### config.mk
export PLATFORM = ihp-sg13g2
export DESIGN_NAME = mem_port_responder
export DESIGN_NICKNAME = d
export VERILOG_FILES = /design/src/rtl/mem_port_pkg.sv /design/src/rtl/mem_port_arbiter.sv /design/src/rtl/mem_port_responder.sv
export SDC_FILE = /design/constraint.sdc
export NUM_CORES = 1
export LEC_CHECK = 0
export ABC_AREA = 1
export BUFFER_PORTS_ARGS = -buffer_cell sg13g2_buf_2
export CORE_ASPECT_RATIO = 0.9
export CORE_MARGIN = 20
export CORE_UTILIZATION = 32
export CTS_CLUSTER_DIAMETER = 200
export DETAILED_ROUTE_END_ITERATION = 12
export SETUP_SLACK_MARGIN = 0.2
export SLEW_MARGIN = 10
export SYNTH_ARGS = -nofsm -noshare
export SYNTH_HDL_FRONTEND = slang
export SYNTH_HIERARCHICAL = 1
export SYNTH_SLANG_ARGS = --single-unit
### constraint.sdc
create_clock -name CLK -period 2.35 [get_ports CLK]
set_input_delay 0.47 -clock CLK [delete_from_list [all_inputs] [get_ports CLK]]
set_output_delay 0.47 -clock CLK [all_outputs]
set_load 0.02 [all_outputs]
### src/rtl/mem_port_pkg.sv
// Shared types and exception codes for the memory port responder.
// Holds the FSM state type, the request kind and the latched-request record.
package mem_port_pkg;

    localparam logic [3:0] EXC_IMIS   = 4'd0;
    localparam logic [3:0] EXC_IFAULT = 4'd1;
    localparam logic [3:0] EXC_LMIS   = 4'd4;
    localparam logic [3:0] EXC_LFAULT = 4'd5;
    localparam logic [3:0] EXC_SMIS   = 4'd6;
    localparam logic [3:0] EXC_SFAULT = 4'd7;

    typedef enum logic [1:0] {IDLE, ACCESS, RESP} state_t;

    typedef enum logic [1:0] {K_FETCH, K_READ, K_WRITE} req_kind_t;

    typedef struct packed {
        req_kind_t   kind;
        logic [31:0] addr;
        logic [31:0] wdata;
        logic        lr;
        logic        exc;
        logic [3:0]  code;
        logic        sc_fail;
    } req_t;

    function automatic logic [3:0] mis_code(input req_kind_t k);
        case (k)
            K_READ:  mis_code = EXC_LMIS;
            K_WRITE: mis_code = EXC_SMIS;
            default: mis_code = EXC_IMIS;
        endcase
    endfunction

    function automatic logic [3:0] fault_code(input req_kind_t k);
        case (k)
            K_READ:  fault_code = EXC_LFAULT;
            K_WRITE: fault_code = EXC_SFAULT;
            default: fault_code = EXC_IFAULT;
        endcase
    endfunction

endpackage

### src/rtl/mem_port_arbiter.sv
// Fixed-priority grant (store > load > fetch) among the three request ports.
// Grants only while the responder is idle; readies are purely combinational.
module mem_port_arbiter
    import mem_port_pkg::*;
(
    input  logic      idle,
    input  logic      fetch_enable,
    input  logic      rd_enable,
    input  logic      wr_enable,
    output logic      fetch_ready,
    output logic      rd_ready,
    output logic      wr_ready,
    output logic      grant_any,
    output req_kind_t grant_kind
);

    always_comb begin
        wr_ready    = idle && wr_enable;
        rd_ready    = idle && rd_enable && !wr_enable;
        fetch_ready = idle && fetch_enable && !wr_enable && !rd_enable;
        grant_any   = wr_ready || rd_ready || fetch_ready;
        grant_kind  = K_FETCH;
        if (wr_ready)
            grant_kind = K_WRITE;
        else if (rd_ready)
            grant_kind = K_READ;
    end

endmodule

### src/rtl/mem_port_responder.sv
// Memory-side responder: arbitrates fetch/load/store onto one synchronous SRAM,
// reports alignment/range exceptions and tracks a single LR/SC reservation.
module mem_port_responder
    import mem_port_pkg::*;
#(
    parameter logic [31:0] BASE_ADDR = 32'h0000_0000,
    parameter int unsigned MEM_WORDS = 16384,
    parameter int unsigned IDX_W     = $clog2(MEM_WORDS)
) (
    input  logic             CLK,
    input  logic             RESET,
    input  logic             fetch_enable,
    input  logic [31:0]      fetch_address,
    output logic             fetch_ready,
    output logic             fetch_valid,
    output logic [31:0]      fetch_inst,
    output logic             fetch_exc_valid,
    output logic [3:0]       fetch_exc_code,
    output logic [31:0]      fetch_exc_value,
    input  logic             rd_enable,
    input  logic [31:0]      rd_address,
    input  logic             rd_lr,
    output logic             rd_ready,
    output logic             rd_valid,
    output logic [31:0]      rd_data,
    output logic [1:0]       rd_reservation,
    output logic             rd_exc_valid,
    output logic [3:0]       rd_exc_code,
    input  logic             wr_enable,
    input  logic [31:0]      wr_address,
    input  logic [31:0]      wr_data,
    input  logic             wr_sc,
    output logic             wr_ready,
    output logic             wr_valid,
    output logic             wr_sc_fail,
    output logic             wr_exc_valid,
    output logic [3:0]       wr_exc_code,
    output logic             sram_en,
    output logic             sram_we,
    output logic [IDX_W-1:0] sram_addr,
    output logic [31:0]      sram_wdata,
    input  logic [31:0]      sram_rdata
);

    state_t           state, state_nxt;
    req_t             req_q, req_nxt;
    logic             grant_any;
    req_kind_t        grant_kind;
    logic [31:0]      sel_addr;
    logic [IDX_W-1:0] sel_idx;
    logic             sel_mis, sel_oor, sel_sc;
    logic             res_valid;
    logic [IDX_W-1:0] res_idx;
    logic [31:0]      inst_q, rdata_q;
    logic             resp_fetch_ok, resp_rd_ok;

    // RESET gates the idle qualifier so no ready can show while held in reset.
    mem_port_arbiter u_arb (
        .idle         (state == IDLE && RESET),
        .fetch_enable (fetch_enable),
        .rd_enable    (rd_enable),
        .wr_enable    (wr_enable),
        .fetch_ready  (fetch_ready),
        .rd_ready     (rd_ready),
        .wr_ready     (wr_ready),
        .grant_any    (grant_any),
        .grant_kind   (grant_kind)
    );

    // Range math is 33 bits wide so BASE_ADDR + 4*MEM_WORDS cannot wrap.
    always_comb begin
        case (grant_kind)
            K_WRITE: sel_addr = wr_address;
            K_READ:  sel_addr = rd_address;
            default: sel_addr = fetch_address;
        endcase
        sel_mis = sel_addr[1:0] != 2'b00;
        sel_oor = ({1'b0, sel_addr} < {1'b0, BASE_ADDR}) ||
                  ({1'b0, sel_addr} >= ({1'b0, BASE_ADDR} + 33'(MEM_WORDS) * 33'd4));
        sel_idx = IDX_W'(({1'b0, sel_addr} - {1'b0, BASE_ADDR}) >> 2);
        sel_sc  = (grant_kind == K_WRITE) && wr_sc;

        req_nxt         = '0;
        req_nxt.kind    = grant_kind;
        req_nxt.addr    = sel_addr;
        req_nxt.wdata   = wr_data;
        req_nxt.lr      = (grant_kind == K_READ) && rd_lr;
        req_nxt.exc     = sel_mis || sel_oor;
        req_nxt.code    = sel_mis ? mis_code(grant_kind) : fault_code(grant_kind);
        req_nxt.sc_fail = sel_sc && !req_nxt.exc && !(res_valid && res_idx == sel_idx);
    end

    always_ff @(posedge CLK or negedge RESET) begin
        if (!RESET) begin
            state <= IDLE;
        end else begin
            state <= state_nxt;
        end
    end

    always_comb begin
        state_nxt = state;
        case (state)
            IDLE:    if (grant_any) state_nxt = (req_nxt.exc || req_nxt.sc_fail) ? RESP : ACCESS;
            ACCESS:  state_nxt = RESP;
            RESP:    state_nxt = IDLE;
            default: state_nxt = IDLE;
        endcase
    end

    always_ff @(posedge CLK or negedge RESET) begin
        if (!RESET) begin
            req_q     <= '0;
            res_valid <= 1'b0;
            res_idx   <= '0;
            inst_q    <= '0;
            rdata_q   <= '0;
        end else begin
            if (grant_any) begin
                req_q <= req_nxt;
                if (req_nxt.lr && !req_nxt.exc) begin
                    res_valid <= 1'b1;
                    res_idx   <= sel_idx;
                end else if (sel_sc) begin
                    res_valid <= 1'b0;
                end else if (grant_kind == K_WRITE && !req_nxt.exc && res_idx == sel_idx) begin
                    res_valid <= 1'b0;
                end
            end
            if (resp_fetch_ok)
                inst_q <= sram_rdata;
            if (resp_rd_ok)
                rdata_q <= sram_rdata;
        end
    end

    // Data outputs pass sram_rdata through during the response and hold it afterwards.
    always_comb begin
        sram_en    = state == ACCESS;
        sram_we    = sram_en && req_q.kind == K_WRITE;
        sram_addr  = sram_en ? IDX_W'(({1'b0, req_q.addr} - {1'b0, BASE_ADDR}) >> 2) : '0;
        sram_wdata = sram_we ? req_q.wdata : '0;

        fetch_valid     = state == RESP && req_q.kind == K_FETCH;
        fetch_exc_valid = fetch_valid && req_q.exc;
        fetch_exc_code  = fetch_exc_valid ? req_q.code : '0;
        fetch_exc_value = fetch_exc_valid ? req_q.addr : '0;
        resp_fetch_ok   = fetch_valid && !req_q.exc;
        fetch_inst      = resp_fetch_ok ? sram_rdata : inst_q;

        rd_valid       = state == RESP && req_q.kind == K_READ;
        rd_exc_valid   = rd_valid && req_q.exc;
        rd_exc_code    = rd_exc_valid ? req_q.code : '0;
        resp_rd_ok     = rd_valid && !req_q.exc;
        rd_data        = resp_rd_ok ? sram_rdata : rdata_q;
        rd_reservation = (resp_rd_ok && req_q.lr) ? 2'b01 : 2'b00;

        wr_valid     = state == RESP && req_q.kind == K_WRITE;
        wr_exc_valid = wr_valid && req_q.exc;
        wr_exc_code  = wr_exc_valid ? req_q.code : '0;
        wr_sc_fail   = wr_valid && req_q.sc_fail;
    end

endmodule

### ihp-sg13g2_excerpts/config.mk
# From ihp-sg13g2/config.mk (excerpt)
# A value set with ?= is a default, which the design's own settings replace.
export DONT_USE_CELLS += \
sg13g2_lgcp_1 \
sg13g2_sighold \
sg13g2_slgcp_1 \
sg13g2_dfrbp_2
export IO_PLACER_V ?= Metal2
export IO_PLACER_H ?= Metal3
export CORE_MARGIN ?= 17.5
export PLACE_DENSITY ?= 0.65
export MIN_ROUTING_LAYER    ?= Metal2
export MAX_ROUTING_LAYER    ?= Metal5
### ihp-sg13g2_excerpts/tech.lef
# From ihp-sg13g2/lef/sg13g2_tech.lef (excerpt)
LAYER Metal2
  TYPE ROUTING ;
  DIRECTION VERTICAL ;
  PITCH 0.48 ;
  WIDTH 0.20 ;
END Metal2
LAYER Metal3
  TYPE ROUTING ;
  DIRECTION HORIZONTAL ;
  PITCH 0.42 ;
  WIDTH 0.20 ;
END Metal3
LAYER Metal4
  TYPE ROUTING ;
  DIRECTION VERTICAL ;
  PITCH 0.48 ;
  WIDTH 0.20 ;
END Metal4
LAYER Metal5
  TYPE ROUTING ;
  DIRECTION HORIZONTAL ;
  PITCH 0.42 ;
  WIDTH 0.20 ;
END Metal5
# From ihp-sg13g2/lef/sg13g2_stdcell.lef (excerpt)
SITE CoreSite
  CLASS CORE ;
  SIZE 0.48 BY 3.78 ;
END CoreSite
### ihp-sg13g2_excerpts/setRC.tcl
# From ihp-sg13g2/setRC.tcl (excerpt)
# kohm/um and pF/um, for estimates until the routed wires are extracted.
set_layer_rc -layer Metal2 -resistance 2.53519E-03 -capacitance 1.69121E-04
set_layer_rc -layer Metal3 -resistance 1.54329E-03 -capacitance 1.82832E-04
set_layer_rc -layer Metal4 -resistance 6.31424E-04 -capacitance 1.66454E-04
set_layer_rc -layer Metal5 -resistance 6.84051E-04 -capacitance 8.57431E-05
set_wire_rc -signal -resistance 2.07259E-03 -capacitance 1.73072E-04
set_wire_rc -clock -resistance 2.48603E-03 -capacitance 1.44812E-04
### ihp-sg13g2_excerpts/cells.lib
/* An excerpt, not the whole library; the values are those that the flow read. Cells: for some kinds
   of gate, the type with the most total area after synthesis (run 1). Some cells of the worst setup
   path after synthesis (run 1) are included. Some of that path's arcs have their delay table, in
   full. Other cells, attributes and tables are omitted. */
/* ihp-sg13g2/lib/sg13g2_stdcell_typ_1p20V_25C.lib */
library (sg13g2_stdcell_typ_1p20V_25C) {
  delay_model : table_lookup;
  capacitive_load_unit (1,pf);
  leakage_power_unit : "1pW";
  time_unit : "1ns";
  voltage_unit : "1V";
  nom_temperature : 25;
  nom_voltage : 1.2;
  operating_conditions (sg13g2_stdcell_typ_1p20V_25C) {
    process : 1;
    temperature : 25;
    voltage : 1.2;
  }
  lu_table_template (TIMING_DELAY_7x7ds1) {
    variable_1 : input_net_transition;
    variable_2 : total_output_net_capacitance;
  }
  cell (sg13g2_dfrbpq_1) {
    area : 48.9888;
    cell_leakage_power : 510.516;
    pin (Q) {
      direction : "output";
      function : "IQ";
    }
    pin (CLK) {
      direction : "input";
      capacitance : 0.00276968;
    }
    pin (D) {
      direction : "input";
      capacitance : 0.00141962;
    }
    pin (RESET_B) {
      direction : "input";
      capacitance : 0.00508666;
    }
    ff (IQ,IQN) {
      clear : "RESET_B'";
      clocked_on : "CLK";
      next_state : "D";
    }
  }
  cell (sg13g2_nand2_1) {
    area : 7.2576;
    cell_leakage_power : 81.2456;
    pin (Y) {
      direction : "output";
      function : "!(A*B)";
    }
    pin (A) {
      direction : "input";
      capacitance : 0.00288593;
    }
    pin (B) {
      direction : "input";
      capacitance : 0.00297812;
    }
  }
  cell (sg13g2_nand3_1) {
    area : 9.072;
    pin (Y) {
      direction : "output";
      function : "!(A*B*C)";
      timing () {
        related_pin : "C";
        timing_sense : negative_unate;
        timing_type : combinational;
        cell_fall (TIMING_DELAY_7x7ds1) {
          index_1 ("0.0186, 0.0966, 0.174, 0.3294, 0.6408, 1.263, 2.5074");
          index_2 ("0.001, 0.0234, 0.039, 0.0648, 0.108, 0.18, 0.3");
          values ( \
            "0.0571511, 0.192513, 0.285443, 0.439264, 0.696317, 1.12471, 1.839", \
            "0.0828929, 0.223763, 0.317191, 0.471129, 0.728545, 1.15743, 1.87152", \
            "0.099889, 0.250183, 0.344842, 0.499122, 0.756678, 1.18554, 1.8998", \
            "0.123249, 0.295429, 0.395541, 0.55316, 0.811579, 1.24064, 1.95658", \
            "0.153729, 0.37037, 0.482429, 0.65214, 0.919915, 1.35218, 2.06685", \
            "0.191117, 0.4857, 0.621321, 0.817591, 1.11162, 1.56554, 2.29138", \
            "0.248953, 0.650458, 0.832689, 1.07665, 1.42319, 1.93123, 2.70611" \
          );
        }
      }
    }
    pin (A) {
      direction : "input";
      capacitance : 0.00287977;
    }
    pin (B) {
      direction : "input";
      capacitance : 0.00300949;
    }
    pin (C) {
      direction : "input";
      capacitance : 0.00297917;
    }
  }
  cell (sg13g2_nor2_1) {
    area : 7.2576;
    cell_leakage_power : 82.9235;
    pin (Y) {
      direction : "output";
      function : "!(A+B)";
    }
    pin (A) {
      direction : "input";
      capacitance : 0.00304068;
    }
    pin (B) {
      direction : "input";
      capacitance : 0.00291906;
    }
  }
  cell (sg13g2_nor2_2) {
    area : 10.8864;
    pin (Y) {
      direction : "output";
      function : "!(A+B)";
      timing () {
        related_pin : "B";
        timing_sense : negative_unate;
        timing_type : combinational;
        cell_rise (TIMING_DELAY_7x7ds1) {
          index_1 ("0.0186, 0.0966, 0.174, 0.3294, 0.6408, 1.263, 2.5074");
          index_2 ("0.001, 0.0234, 0.039, 0.0648, 0.108, 0.18, 0.3");
          values ( \
            "0.0310609, 0.0993172, 0.144975, 0.219761, 0.344584, 0.552478, 0.899323", \
            "0.0515849, 0.133242, 0.179925, 0.255235, 0.380412, 0.588677, 0.935714", \
            "0.062146, 0.161613, 0.212425, 0.289809, 0.415365, 0.623506, 0.970105", \
            "0.0767924, 0.204997, 0.266687, 0.354271, 0.486423, 0.696637, 1.04305", \
            "0.0960221, 0.26652, 0.346924, 0.456857, 0.612191, 0.839146, 1.19266", \
            "0.121341, 0.34647, 0.454533, 0.599503, 0.797765, 1.07213, 1.46405", \
            "0.153764, 0.45101, 0.594452, 0.790402, 1.05603, 1.41106, 1.90204" \
          );
        }
      }
    }
    pin (A) {
      direction : "input";
      capacitance : 0.00580332;
    }
    pin (B) {
      direction : "input";
      capacitance : 0.00560432;
    }
  }
  cell (sg13g2_o21ai_1) {
    area : 9.072;
    cell_leakage_power : 126.64;
    pin (Y) {
      direction : "output";
      function : "!((A1+A2)*B1)";
    }
    pin (A1) {
      direction : "input";
      capacitance : 0.00337155;
    }
    pin (A2) {
      direction : "input";
      capacitance : 0.0033406;
    }
    pin (B1) {
      direction : "input";
      capacitance : 0.00320963;
    }
  }
}
# Cells and area after synthesis (run 1), for the excerpt's cell types
synth_cell_usage:
  columns: ["lib_cell", "n", "total_area_um2"]
  rows:
  - ["dfrbpq_1", 153, 7495.3]
  - ["nand2_1", 231, 1676.5]
  - ["o21ai_1", 137, 1242.9]
  - ["nor2_1", 136, 987.0]
  - ["nor2_2", 13, 141.5]
  - ["nand3_1", 15, 136.1]
  - ["types not in the excerpt (24)", 288, 2456.6]
  - ["total", 973, 14135.9]

# Worst setup path after synthesis (run 1), arc by arc
# No wires, ideal clock.
synth_path_start:
  path_type: "input-to-reg"
  port_arrival_ns: 0.4700
synth_path_arcs:
  columns: ["lib_cell", "pins", "edge_in_out", "input_slew_ns", "load_cap_pF", "arc_delay_ns", "t_out_ns"]
  rows:
  - ["and3_1", "C to X", "rise to rise", 0.0000, 0.0120, 0.1330, 0.6030]
  - ["inv_2", "A to Y", "rise to fall", 0.0665, 0.0055, 0.0347, 0.6377]
  - ["nor2_2", "B to Y", "fall to rise", 0.0229, 0.0082, 0.0545, 0.6921]
  - ["and2_1", "A to X", "rise to rise", 0.0524, 0.0223, 0.1460, 0.8382]
  - ["buf_1", "A to X", "rise to rise", 0.1012, 0.0173, 0.1326, 0.9707]
  - ["buf_16", "A to X", "rise to rise", 0.0809, 0.0540, 0.0967, 1.0674]
  - ["xor2_1", "B to X", "rise to rise", 0.0300, 0.0087, 0.1238, 1.1911]
  - ["buf_8", "A to X", "rise to rise", 0.1000, 0.0443, 0.1120, 1.3032]
  - ["buf_16", "A to X", "rise to rise", 0.0386, 0.0452, 0.0744, 1.3776]
  - ["nor2b_2", "A to Y", "rise to fall", 0.0260, 0.0055, 0.0276, 1.4052]
  - ["nor2_2", "B to Y", "fall to rise", 0.0260, 0.0087, 0.0568, 1.4620]
  - ["nand2_2", "A to Y", "rise to fall", 0.0557, 0.0058, 0.0494, 1.5114]
  - ["nor2_2", "A to Y", "fall to rise", 0.0375, 0.0031, 0.0515, 1.5629]
  - ["nand3_1", "C to Y", "rise to fall", 0.0343, 0.0165, 0.1568, 1.7197]
  - ["nor2_2", "B to Y", "fall to rise", 0.1578, 0.0118, 0.1061, 1.8258]
  - ["nand2b_2", "B to Y", "rise to fall", 0.0888, 0.0084, 0.0658, 1.8916]
  - ["buf_8", "A to X", "fall to fall", 0.0499, 0.0338, 0.0896, 1.9812]
  - ["buf_16", "A to X", "fall to fall", 0.0292, 0.0289, 0.0731, 2.0544]
  - ["o21ai_1", "A1 to Y", "fall to rise", 0.0218, 0.0014, 0.0709, 2.1252]
synth_capture:
  arrival_time_ns: 2.1252
  required_time_ns: 2.2235
  setup_slack_ns: 0.0983

==> results of run 1 <==
[worst min path at each step]
stage | from | endpoint | cells after the start
6_report | wr_data[23] | req_q[30] | 3
5_1_grt | wr_data[21] | req_q[28] | 3
4_1_cts | wr_data[3] | req_q[10] | 3
3_5_place_dp | res_valid | res_valid | 2
3_3_place_gp | req_q[21] | req_q[21] | 2
2_1_floorplan | res_valid | res_valid | 2
[critical path, delay by kind of cell, from the launching register on]
kind            cells  cell delay [ps]
flops               1              190
buf+inv             5              570
compound gates      1              160
simple gates        3              280
[power by group through the flow]
stage               registers [uW]  logic (uW)  clock network [uW]
CTS                           4030        1150                3000
global route                  4060        1290                3120
finish                        4030        1160                2960
global placement              4050        1130                   0
detailed placement            4060        1140                   0
floorplan                     4040         651                   0
[final cells by class]
| class | count | area (um2) |
|---|---|---|
| inverters | 118 | 684 |
| clock buffers | 49 | 1500 |
| repair buffers | 472 | 4240 |
| fillers | 2694 | 24100 |
| flip-flops and latches | 153 | 7500 |
| multi-input cells | 645 | 5380 |
| clock inverters | 7 | 38.1 |
| tie cells | 4 | 29.0 |
[synthesized netlist by cell type, types with 2 or more instances]
| cell | n | area, um2 |
|---|---|---|
| nor3_1 | 4 | 36.3 |
| inv_1 | 114 | 621 |
| nand2b_1 | 3 | 27.2 |
| buf_16 | 4 | 181 |
| o21ai_1 | 137 | 1240 |
| and2_1 | 2 | 18.1 |
| nand2_2 | 5 | 54.4 |
| nor3_2 | 2 | 32.7 |
| buf_8 | 5 | 118 |
| xnor2_1 | 4 | 58.1 |
| inv_8 | 2 | 36.3 |
| buf_4 | 3 | 43.5 |
| a21oi_1 | 24 | 218 |
| nand3_1 | 15 | 136 |
| nand2_1 | 231 | 1680 |
| nor2_2 | 13 | 142 |
| nor2b_2 | 5 | 63.5 |
| nor2_1 | 136 | 987 |
| inv_2 | 2 | 14.5 |
| dfrbpq_1 | 153 | 7500 |
| nor2b_1 | 57 | 517 |
| buf_1 | 43 | 312 |
| a22oi_1 | 2 | 21.7 |
[routing by layer]
| metal | routed length (um) | GRT usage, % | up-vias |
|---|---|---|---|
| Metal5 | 0 | 0 | - |
| Metal4 | 885 | 0.117 | 0 |
| Metal3 | 19100 | 14.4 | 92 |
| Metal2 | 19800 | 18.5 | 3526 |
| Metal1 | - | - | 4059 |
[logic make-up after synthesis]
group           count (synthesis)
compound gates                164
xor+xnor                        5
buf+inv                       174
flops                         153
other cells                     1
simple gates                  476
[repair_timing]
action / 4_1_cts / 5_1_grt
pin swaps: 1 / 18
hold buffers: 0 / 0
gates resized for setup: 13 / 26
setup endpoints to repair: 108 / 92
setup buffers: 2 / 16
[state kept, by name, summed over array words and instances (netlist names)]
| name | count |
|---|---|
| req_q | 72 |
| inst_q | 32 |
| rdata_q | 32 |
| res_idx | 14 |
| state | 2 |
| res_valid | 1 |
[placed cells by master, fill, tap and decap left out, drive strengths merged]
cell      n
nand2b    4
o21ai   137
and3      1
nand3    15
a21o      1
nand2   236
a21oi    24
nor2    149
and2      2
nor3      6
a22oi     2
tielo     4
buf     521
inv     125
nor2b    62
xor2      1
nand3b    1
xnor2     4
dfrbpq  153
[per-stage QoR]
step           utilization (%)  area [um2]  total power [uW]  setup TNS (ps)  hold WS [ps]
2_1_floorplan                -       14200              4690               0           265
3_3_place_gp              40.3       17500              5180               0           282
3_5_place_dp              40.3       17500              5200            -110           282
4_1_cts                   44.0       19200              8180               0           229
5_1_grt                   44.5       19400              8470               0           202
6_report                  44.5       19400              8150               0           258
==> flow_summary.toml, run 1 <==
[final_layout]
stdcell_count = 1448
drive_gt1_share_pct = 32.3
n_antenna_cell = 0
area_delta_synth_final_pct = 37.0
fin_nets = 1610

[clock_network]
cts_buffers = 49
cts_root_buf = "buf_8"
path_clk_slew_ps = 30
cts.path.max_buffers = 3
insertion_delay_ps = 370
clkSinkCount = 153
cts-htree-levels = 5
cts_tree = "done"

[setup_path]
crit_top_cell = "buf_2"
cp.required_ps = 1880
cp-end-kind = "primary output"
worstSetupPathType = "flip-flop to primary output"
reg2reg_from = "state[0]"
path_cells = "inv_2 > nor3_2 > nand2_2 > inv_1 > nand2_2 > buf_2 > buf_2 > o21ai_1 > buf_2"
cp-startpoint = "state[1]"
slowest_stage = "dfrbpq_1"
r2r_end = "res_idx[5]"
rr_worst_depth = 19
cp-start-kind = "flip-flop"
cpPeakStageDelay_ps = 190
reg2reg_slack_ps = 300
crit_arrival_ps = 1580
path_max_fanout = 8
endpoint = "rd_data[6]"

[yosys]
ys_types = 30
ys_warn_count = 4
synth_compound_area_share_pct = 10.6
synth_comb_area_leader = "simple AND/OR/NAND/NOR gates"
ys.flop_type = "dfrbpq_1"
synth-seq-area-share_pct = 53.0
ys_ff_latch = 153
yosys-mux-area-fraction_pct = 0
syn-cell-area_um2 = 14100
synthXorXnorAreaFrac_pct = 0.513
synth_cells = 973
synth-simple-area-share_pct = 26.4
syn_avg_cell_area_um2 = 14.5

[route]
first_pass_iters = 4
num_vias = 7677
routedWlPerCell_um = 27.4
final_antenna_net_count = 0
drtIter0Drc = 289
drt-total-wl_um = 39700
vias_per_cell = 5.30
route.detailed.drc = 0

[timing]
min_period_ps = 2050
layout_setup_ws_ps = 300
relSlewSlack_pct = 88.8
rsz0062_at_grt = "true"
min_period_over_period_pct = 87.2
drv_slew = 0
setup_violations = 0
clock_skew_ps = 13.6
drv_fanout = 1
fmax_mhz = 488
tightestPinTransition_ps = 281
hold_violations = 0

[grt]
grt_pass1_wl_um = 58100
grt_pass1_vias = 8028
grt_max_degree = 17
antenna_found_initial = 0
grtUsageTotal_pct = 8.16
grt_remaining_overflow = 0

[floorplanning]
die-area_um2 = 62600
num_rows = 52
start_util_pct = 32.5
ioPinCount = 335
die_x_um = 262
fp.coreArea_um2 = 43500
die_h_um = 239
num_tap_cells = 0

[pwr]
power_density_nw_per_um2 = 421
internal-power_uw = 6440
p_clk_share_pct = 36.3
p_switching_uw = 1710
share_comb_of_total_power_pct = 14.3
swShare_pct = 21.0
max-vdd-ir-drop_uv = 18000
seqPwrFrac_pct = 49.5
leakagePower_uw = 1.64

[placed_design]
dp_hpwl_um = 32500
place_inst = 1374
numPortBuffers = 330
place.gp.congestion = 0.607
dp_worst_setup_slack_ps = -21.2

[status]
outcome = "complete, but fails checks"
violations = "fanout limit"

[min_path]
holdCritPathClass = "input port to flip-flop"

[run]
cap_viol_max_count = 0
Note: power is estimated with default switching activity, not from simulation.
==> inputs of run 2 (changes only) <==
- ABC_AREA: 1 -> 0
==> flow_summary.toml, run 2 <==
[yosys]
syn-cell-area_um2 = 14900
syn_avg_cell_area_um2 = 21.5
synth_compound_area_share_pct = 1.73
ys.flop_type = "dfrbpq_1"
yosys-mux-area-fraction_pct = 31.2
synthTopCellsByCount = "mux2_1, dfrbpq_1, and2_1, buf_1, nand2b_1"
ys_warn_count = 4
synth_cells = 694
ys_ff_latch = 153
synth_comb_area_leader = "multiplexers"
netlist_top_cells_area = "dfrbpq_1, mux2_1, and2_1"
synth-simple-area-share_pct = 11.9
ys_types = 31
synth_most_common_cell = "mux2_1"
synth_top_area_share_pct = 50.3
yosysTopAreaCell = "dfrbpq_1"
synthXorXnorAreaFrac_pct = 0.292
synth-seq-area-share_pct = 50.3

[setup_path]
crit_buf_inv = 6
slowest_stage = "dfrbpq_2"
cpPeakStageDelay_ps = 200
reg2reg_slack_ps = 310
reg2reg_from = "state[1]"
crit_arrival_ps = 2290
crit_top_cell = "mux2_1"
worstSetupPathType = "flip-flop to flip-flop"
path_max_fanout = 7
path_cells = "or2_1 > nor2_2 > inv_4 > nor3_2 > buf_8 > buf_4 > buf_1 > mux2_1 > mux2_1 > nor2_2 > nand2_2 > nor4_2 > buf_8 > buf_1 > mux2_1"
r2r_end = "res_idx[3]"
critPathTopFamily = "simple AND/OR/NAND/NOR gates"
cp-end-kind = "flip-flop"
rr_worst_depth = 15
cp.required_ps = 2600
cp-start-kind = "flip-flop"

[pwr]
power.total_uw = 7650
power_density_nw_per_um2 = 377
max-vdd-ir-drop_uv = 4840
leakagePower_uw = 1.73

[timing]
layout_setup_ws_ps = 308
clock_skew_ps = 9.24
hold_violations = 0
tightestPinTransition_ps = 477
min_period_ps = 2040
min_period_over_period_pct = 86.9
drv_fanout = 1
rsz0062_at_grt = "true"
fmax_mhz = 490
relSlewSlack_pct = 81.0
drv_slew = 0
setup_violations = 0

[floorplanning]
die_x_um = 267
num_tap_cells = 0
fp.coreArea_um2 = 45500
die-area_um2 = 65500
die_h_um = 245
start_util_pct = 32.8
ioPinCount = 335
num_rows = 53

[placed_design]
place.gp.congestion = 0.643
numPortBuffers = 330
dp_worst_setup_slack_ps = -29.6
dp_hpwl_um = 32200

[grt]
grt_pass1_vias = 7284
grt_max_degree = 17
grt_pass1_wl_um = 55800
antenna_found_initial = 0
grt_remaining_overflow = 0
grtUsageTotal_pct = 7.69

[clock_network]
insertion_delay_ps = 370
cts-htree-levels = 5
holdBufCountCts = 0
cts.path.max_buffers = 3
clkSinkCount = 153
path_clk_slew_ps = 20
cts_tree = "done"
cts_buffers = 49
cts_root_buf = "buf_8"

[status]
outcome = "complete, but fails checks"
violations = "fanout limit"

[final_layout]
drive_gt1_share_pct = 37.4
top_regs = "req_q (72), inst_q (32), rdata_q (32)"
fin_nets = 1337
largest_reg_flops = 72
final_common_cell = "buf_2"
area_delta_synth_final_pct = 35.9
top_register = "req_q"
final_cell_mix = "buf_2, mux2_1, dfrbpq_1"
n_antenna_cell = 0
nFillCells = 2653

[min_path]
hold_depth = 2
holdCritPathClass = "input port to flip-flop"
hold_path_end = "req_q[11]"
min-delay-start = "wr_data[4]"

[route]
final_antenna_net_count = 0
drt-total-wl_um = 39100
first_pass_iters = 4
wl_metal3_um = 20500
num_vias = 6518
routedWlPerCell_um = 33.3
metal4_length_um = 376
route.detailed.drc = 0
wl_metal2_um = 18200
drtIter0Drc = 196
vias_per_cell = 5.55
routed.top_layer = "Metal4"

[run]
cap_viol_max_count = 0
run 2: worst max path at each step:
stage / start / to / depth (start not counted)
detailed placement: RESET / res_idx[11] / 15
global route: state[1] / res_valid / 14
finish: state[1] / res_idx[3] / 15
CTS: state[0] / fetch_inst[18] / 7
global placement: RESET / state[0] / 15
floorplan: RESET / res_idx[8] / 14
run 2: layer usage:
metal / track usage, % / vias to the layer above
Metal4: 0.0405 / 0
Metal2: 16.0 / 2985
Metal5: 0 / -
Metal3: 14.7 / 63
Metal1: - / 3470
run 2: kinds of logic (layout without fill, tap and decap cells):
| family | after synthesis | count (layout) |
|---|---|---|
| DFF | 153 | 153 |
| other | 1 | 4 |
| AOI/OAI and AO/OA | 26 | 26 |
| and+or+nand+nor | 191 | 191 |
| muxes | 256 | 256 |
| xor gates and xnor gates | 3 | 3 |
| buffers and inverters | 64 | 542 |
run 2: cell type report:
class                   instances  area, um2  share of cell area (%)
flip-flops and latches        153       7500                    37.0
multi-input cells             476       6760                    33.4
repair buffers                474       4350                    21.4
clock buffers                  49       1500                    7.42
inverters                      12       83.5                   0.412
clock inverters                 7       38.1                   0.188
tie cells                       4       29.0                   0.143
run 2: power breakdown:
part           total [uW]  switching [uW]  internal (uW)
clock                2930             904           2030
combinational         792             349            443
sequential           3920             104           3820
run 2: through the flow:
stage / instance area, um2 / hold slack, ps / setup TNS, ps / instances / utilization [%]
finish: 20300 / 291 / 0 / 1175 / 44.5
detailed placement: 18500 / 309 / -176 / 1106 / 40.7
global route: 20300 / 256 / 0 / 1175 / 44.5
global placement: 18500 / 298 / 0 / 1106 / 40.7
floorplan: 15000 / 277 / 0 / 697 / -
CTS: 20100 / 260 / 0 / 1163 / 44.2
run 2: repair_timing:
| item | in CTS | in global routing |
|---|---|---|
| pin swaps | 1 | 10 |
| setup buffers | 1 | 12 |
| resized for setup | 13 | 20 |
| endpoints found under the setup margin | 85 | 105 |
| cloned | 0 | 0 |
==> inputs of run 3 (changes only) <==
- MAX_ROUTING_LAYER: unset -> Metal4
==> flow_summary.toml, run 3 (same netlist as run 2, synthesis figures left out) <==
[status]
outcome = "complete, but fails checks"
violations = "fanout limit"

[route]
wl_metal3_um = 20500
drt-total-wl_um = 39300
routedWlPerCell_um = 33.4
route.detailed.drc = 0
metal4_length_um = 236
vias_per_cell = 5.62
final_antenna_net_count = 0
drtIter0Drc = 230
wl_metal2_um = 18600
first_pass_iters = 4
num_vias = 6610

[setup_path]
cp.required_ps = 2600
crit_arrival_ps = 2280
rr_worst_depth = 14
path_max_fanout = 7
r2r_end = "res_idx[3]"
worstSetupPathType = "flip-flop to flip-flop"
reg2reg_from = "state[1]"
reg2reg_slack_ps = 320
cp-end-kind = "flip-flop"
cp-start-kind = "flip-flop"

[floorplanning]
ioPinCount = 335
fp.coreArea_um2 = 45500
num_rows = 53
num_tap_cells = 0
die-area_um2 = 65500
die_h_um = 245
die_x_um = 267
start_util_pct = 32.8

[timing]
clock_skew_ps = 12.1
min_period_ps = 2030
hold_violations = 0
min_period_over_period_pct = 86.3
layout_setup_ws_ps = 323
setup_violations = 0
rsz0062_at_grt = "true"
drv_fanout = 1
tightestPinTransition_ps = 468
fmax_mhz = 493
relSlewSlack_pct = 81.3
drv_slew = 0

[final_layout]
area_delta_synth_final_pct = 36.1
n_antenna_cell = 0
drive_gt1_share_pct = 37.5
largest_reg_flops = 72
final_cell_mix = "buf_2, mux2_1, dfrbpq_1"
top_regs = "req_q (72), inst_q (32), rdata_q (32)"
fin_area_um2 = 20300
final_common_cell = "buf_2"
fin_nets = 1339
top_register = "req_q"

[clock_network]
insertion_delay_ps = 380
path_clk_slew_ps = 30
cts-htree-levels = 5
cts_root_buf = "buf_8"
cts_tree = "done"
clkSinkCount = 153
cts.path.max_buffers = 3
cts_buffers = 49

[placed_design]
dp_hpwl_um = 32200
numPortBuffers = 330
place_area_um2 = 18500
place.gp.congestion = 0.800
dp_worst_setup_slack_ps = -29.6

[pwr]
power.total_uw = 7650
power_density_nw_per_um2 = 377
leakagePower_uw = 1.73
max-vdd-ir-drop_uv = 4850

[min_path]
min-delay-start = "wr_data[4]"
holdCritPathClass = "input port to flip-flop"
hold_path_end = "req_q[11]"
hold_depth = 2

[run]
cap_viol_max_count = 0

[grt]
grtUsageTotal_pct = 10.7
antenna_found_initial = 0
grt_max_degree = 17
grt_pass1_vias = 7348
grt_pass1_wl_um = 55900
grt_remaining_overflow = 0
==> run 3: cell types whose count changed in the layout (fill, tap and decap cells not counted), sizes merged <==
cell / previous run / this run
buf: 523 / 525
==> run 3: critical path, stage by stage (launching register included) <==
cell	delay, ps
dfrbpq_2	200
or2_1	130
nor2_2	110
inv_4	40
nor3_2	110
buf_8	120
buf_4	110
mux2_1	160
mux2_1	130
nor4_2	160
nand2_2	90
nor4_2	170
buf_8	130
buf_1	90
mux2_1	160
==> run 3: final cells by class <==
cell class,count,area [um2]
Clock buffer,49,1500
Clock inverter,7,38.1
Fill cell,2651,25200
Inverter,12,83.5
Multi-Input combinational cell,476,6760
Sequential cell,153,7500
Tie cell,4,29.0
Timing Repair Buffer,476,4370
==> run 3: worst max path at each step <==
| stage | from | to | slack [ps] | depth (start not counted) |
|---|---|---|---|---|
| after floorplan | RESET | res_idx[8] | 20 | 14 |
| after global placement | RESET | state[0] | 9 | 15 |
| after detailed placement | RESET | res_idx[11] | -30 | 15 |
| after CTS | state[0] | fetch_inst[18] | 200 | 7 |
| after global routing | state[0] | fetch_inst[18] | 170 | 8 |
| final | state[1] | res_idx[3] | 320 | 14 |
==> run 3: timing repair <==
action,CTS,global route
gates cloned,0,0
setup endpoints to repair,85,106
hold buffers,0,0
setup buffers,1,14
resized for setup,13,21
pin swaps,1,10
==> run 3: power by group <==
| group | switching (uW) | internal (uW) |
|---|---|---|
| Sequential | 104 | 3820 |
| Combinational | 351 | 443 |
| Clock | 905 | 2030 |
==> run 3: through the flow <==
step	TNS [ps]	hold WS [ps]	utilization, %	instances
6_report	0	286	44.6	1177
5_1_grt	0	239	44.6	1177
4_1_cts	0	260	44.2	1163
3_5_place_dp	-176	309	40.7	1106
3_3_place_gp	0	298	40.7	1106
2_1_floorplan	0	277	-	697
==> run 3: routing by layer <==
metal	GRT usage, %	vias up	part of all wire, %
Metal1	-	3475	-
Metal4	0.0405	0	0.60
Metal2	16.1	3075	47
Metal5	-	-	0
Metal3	14.7	60	52
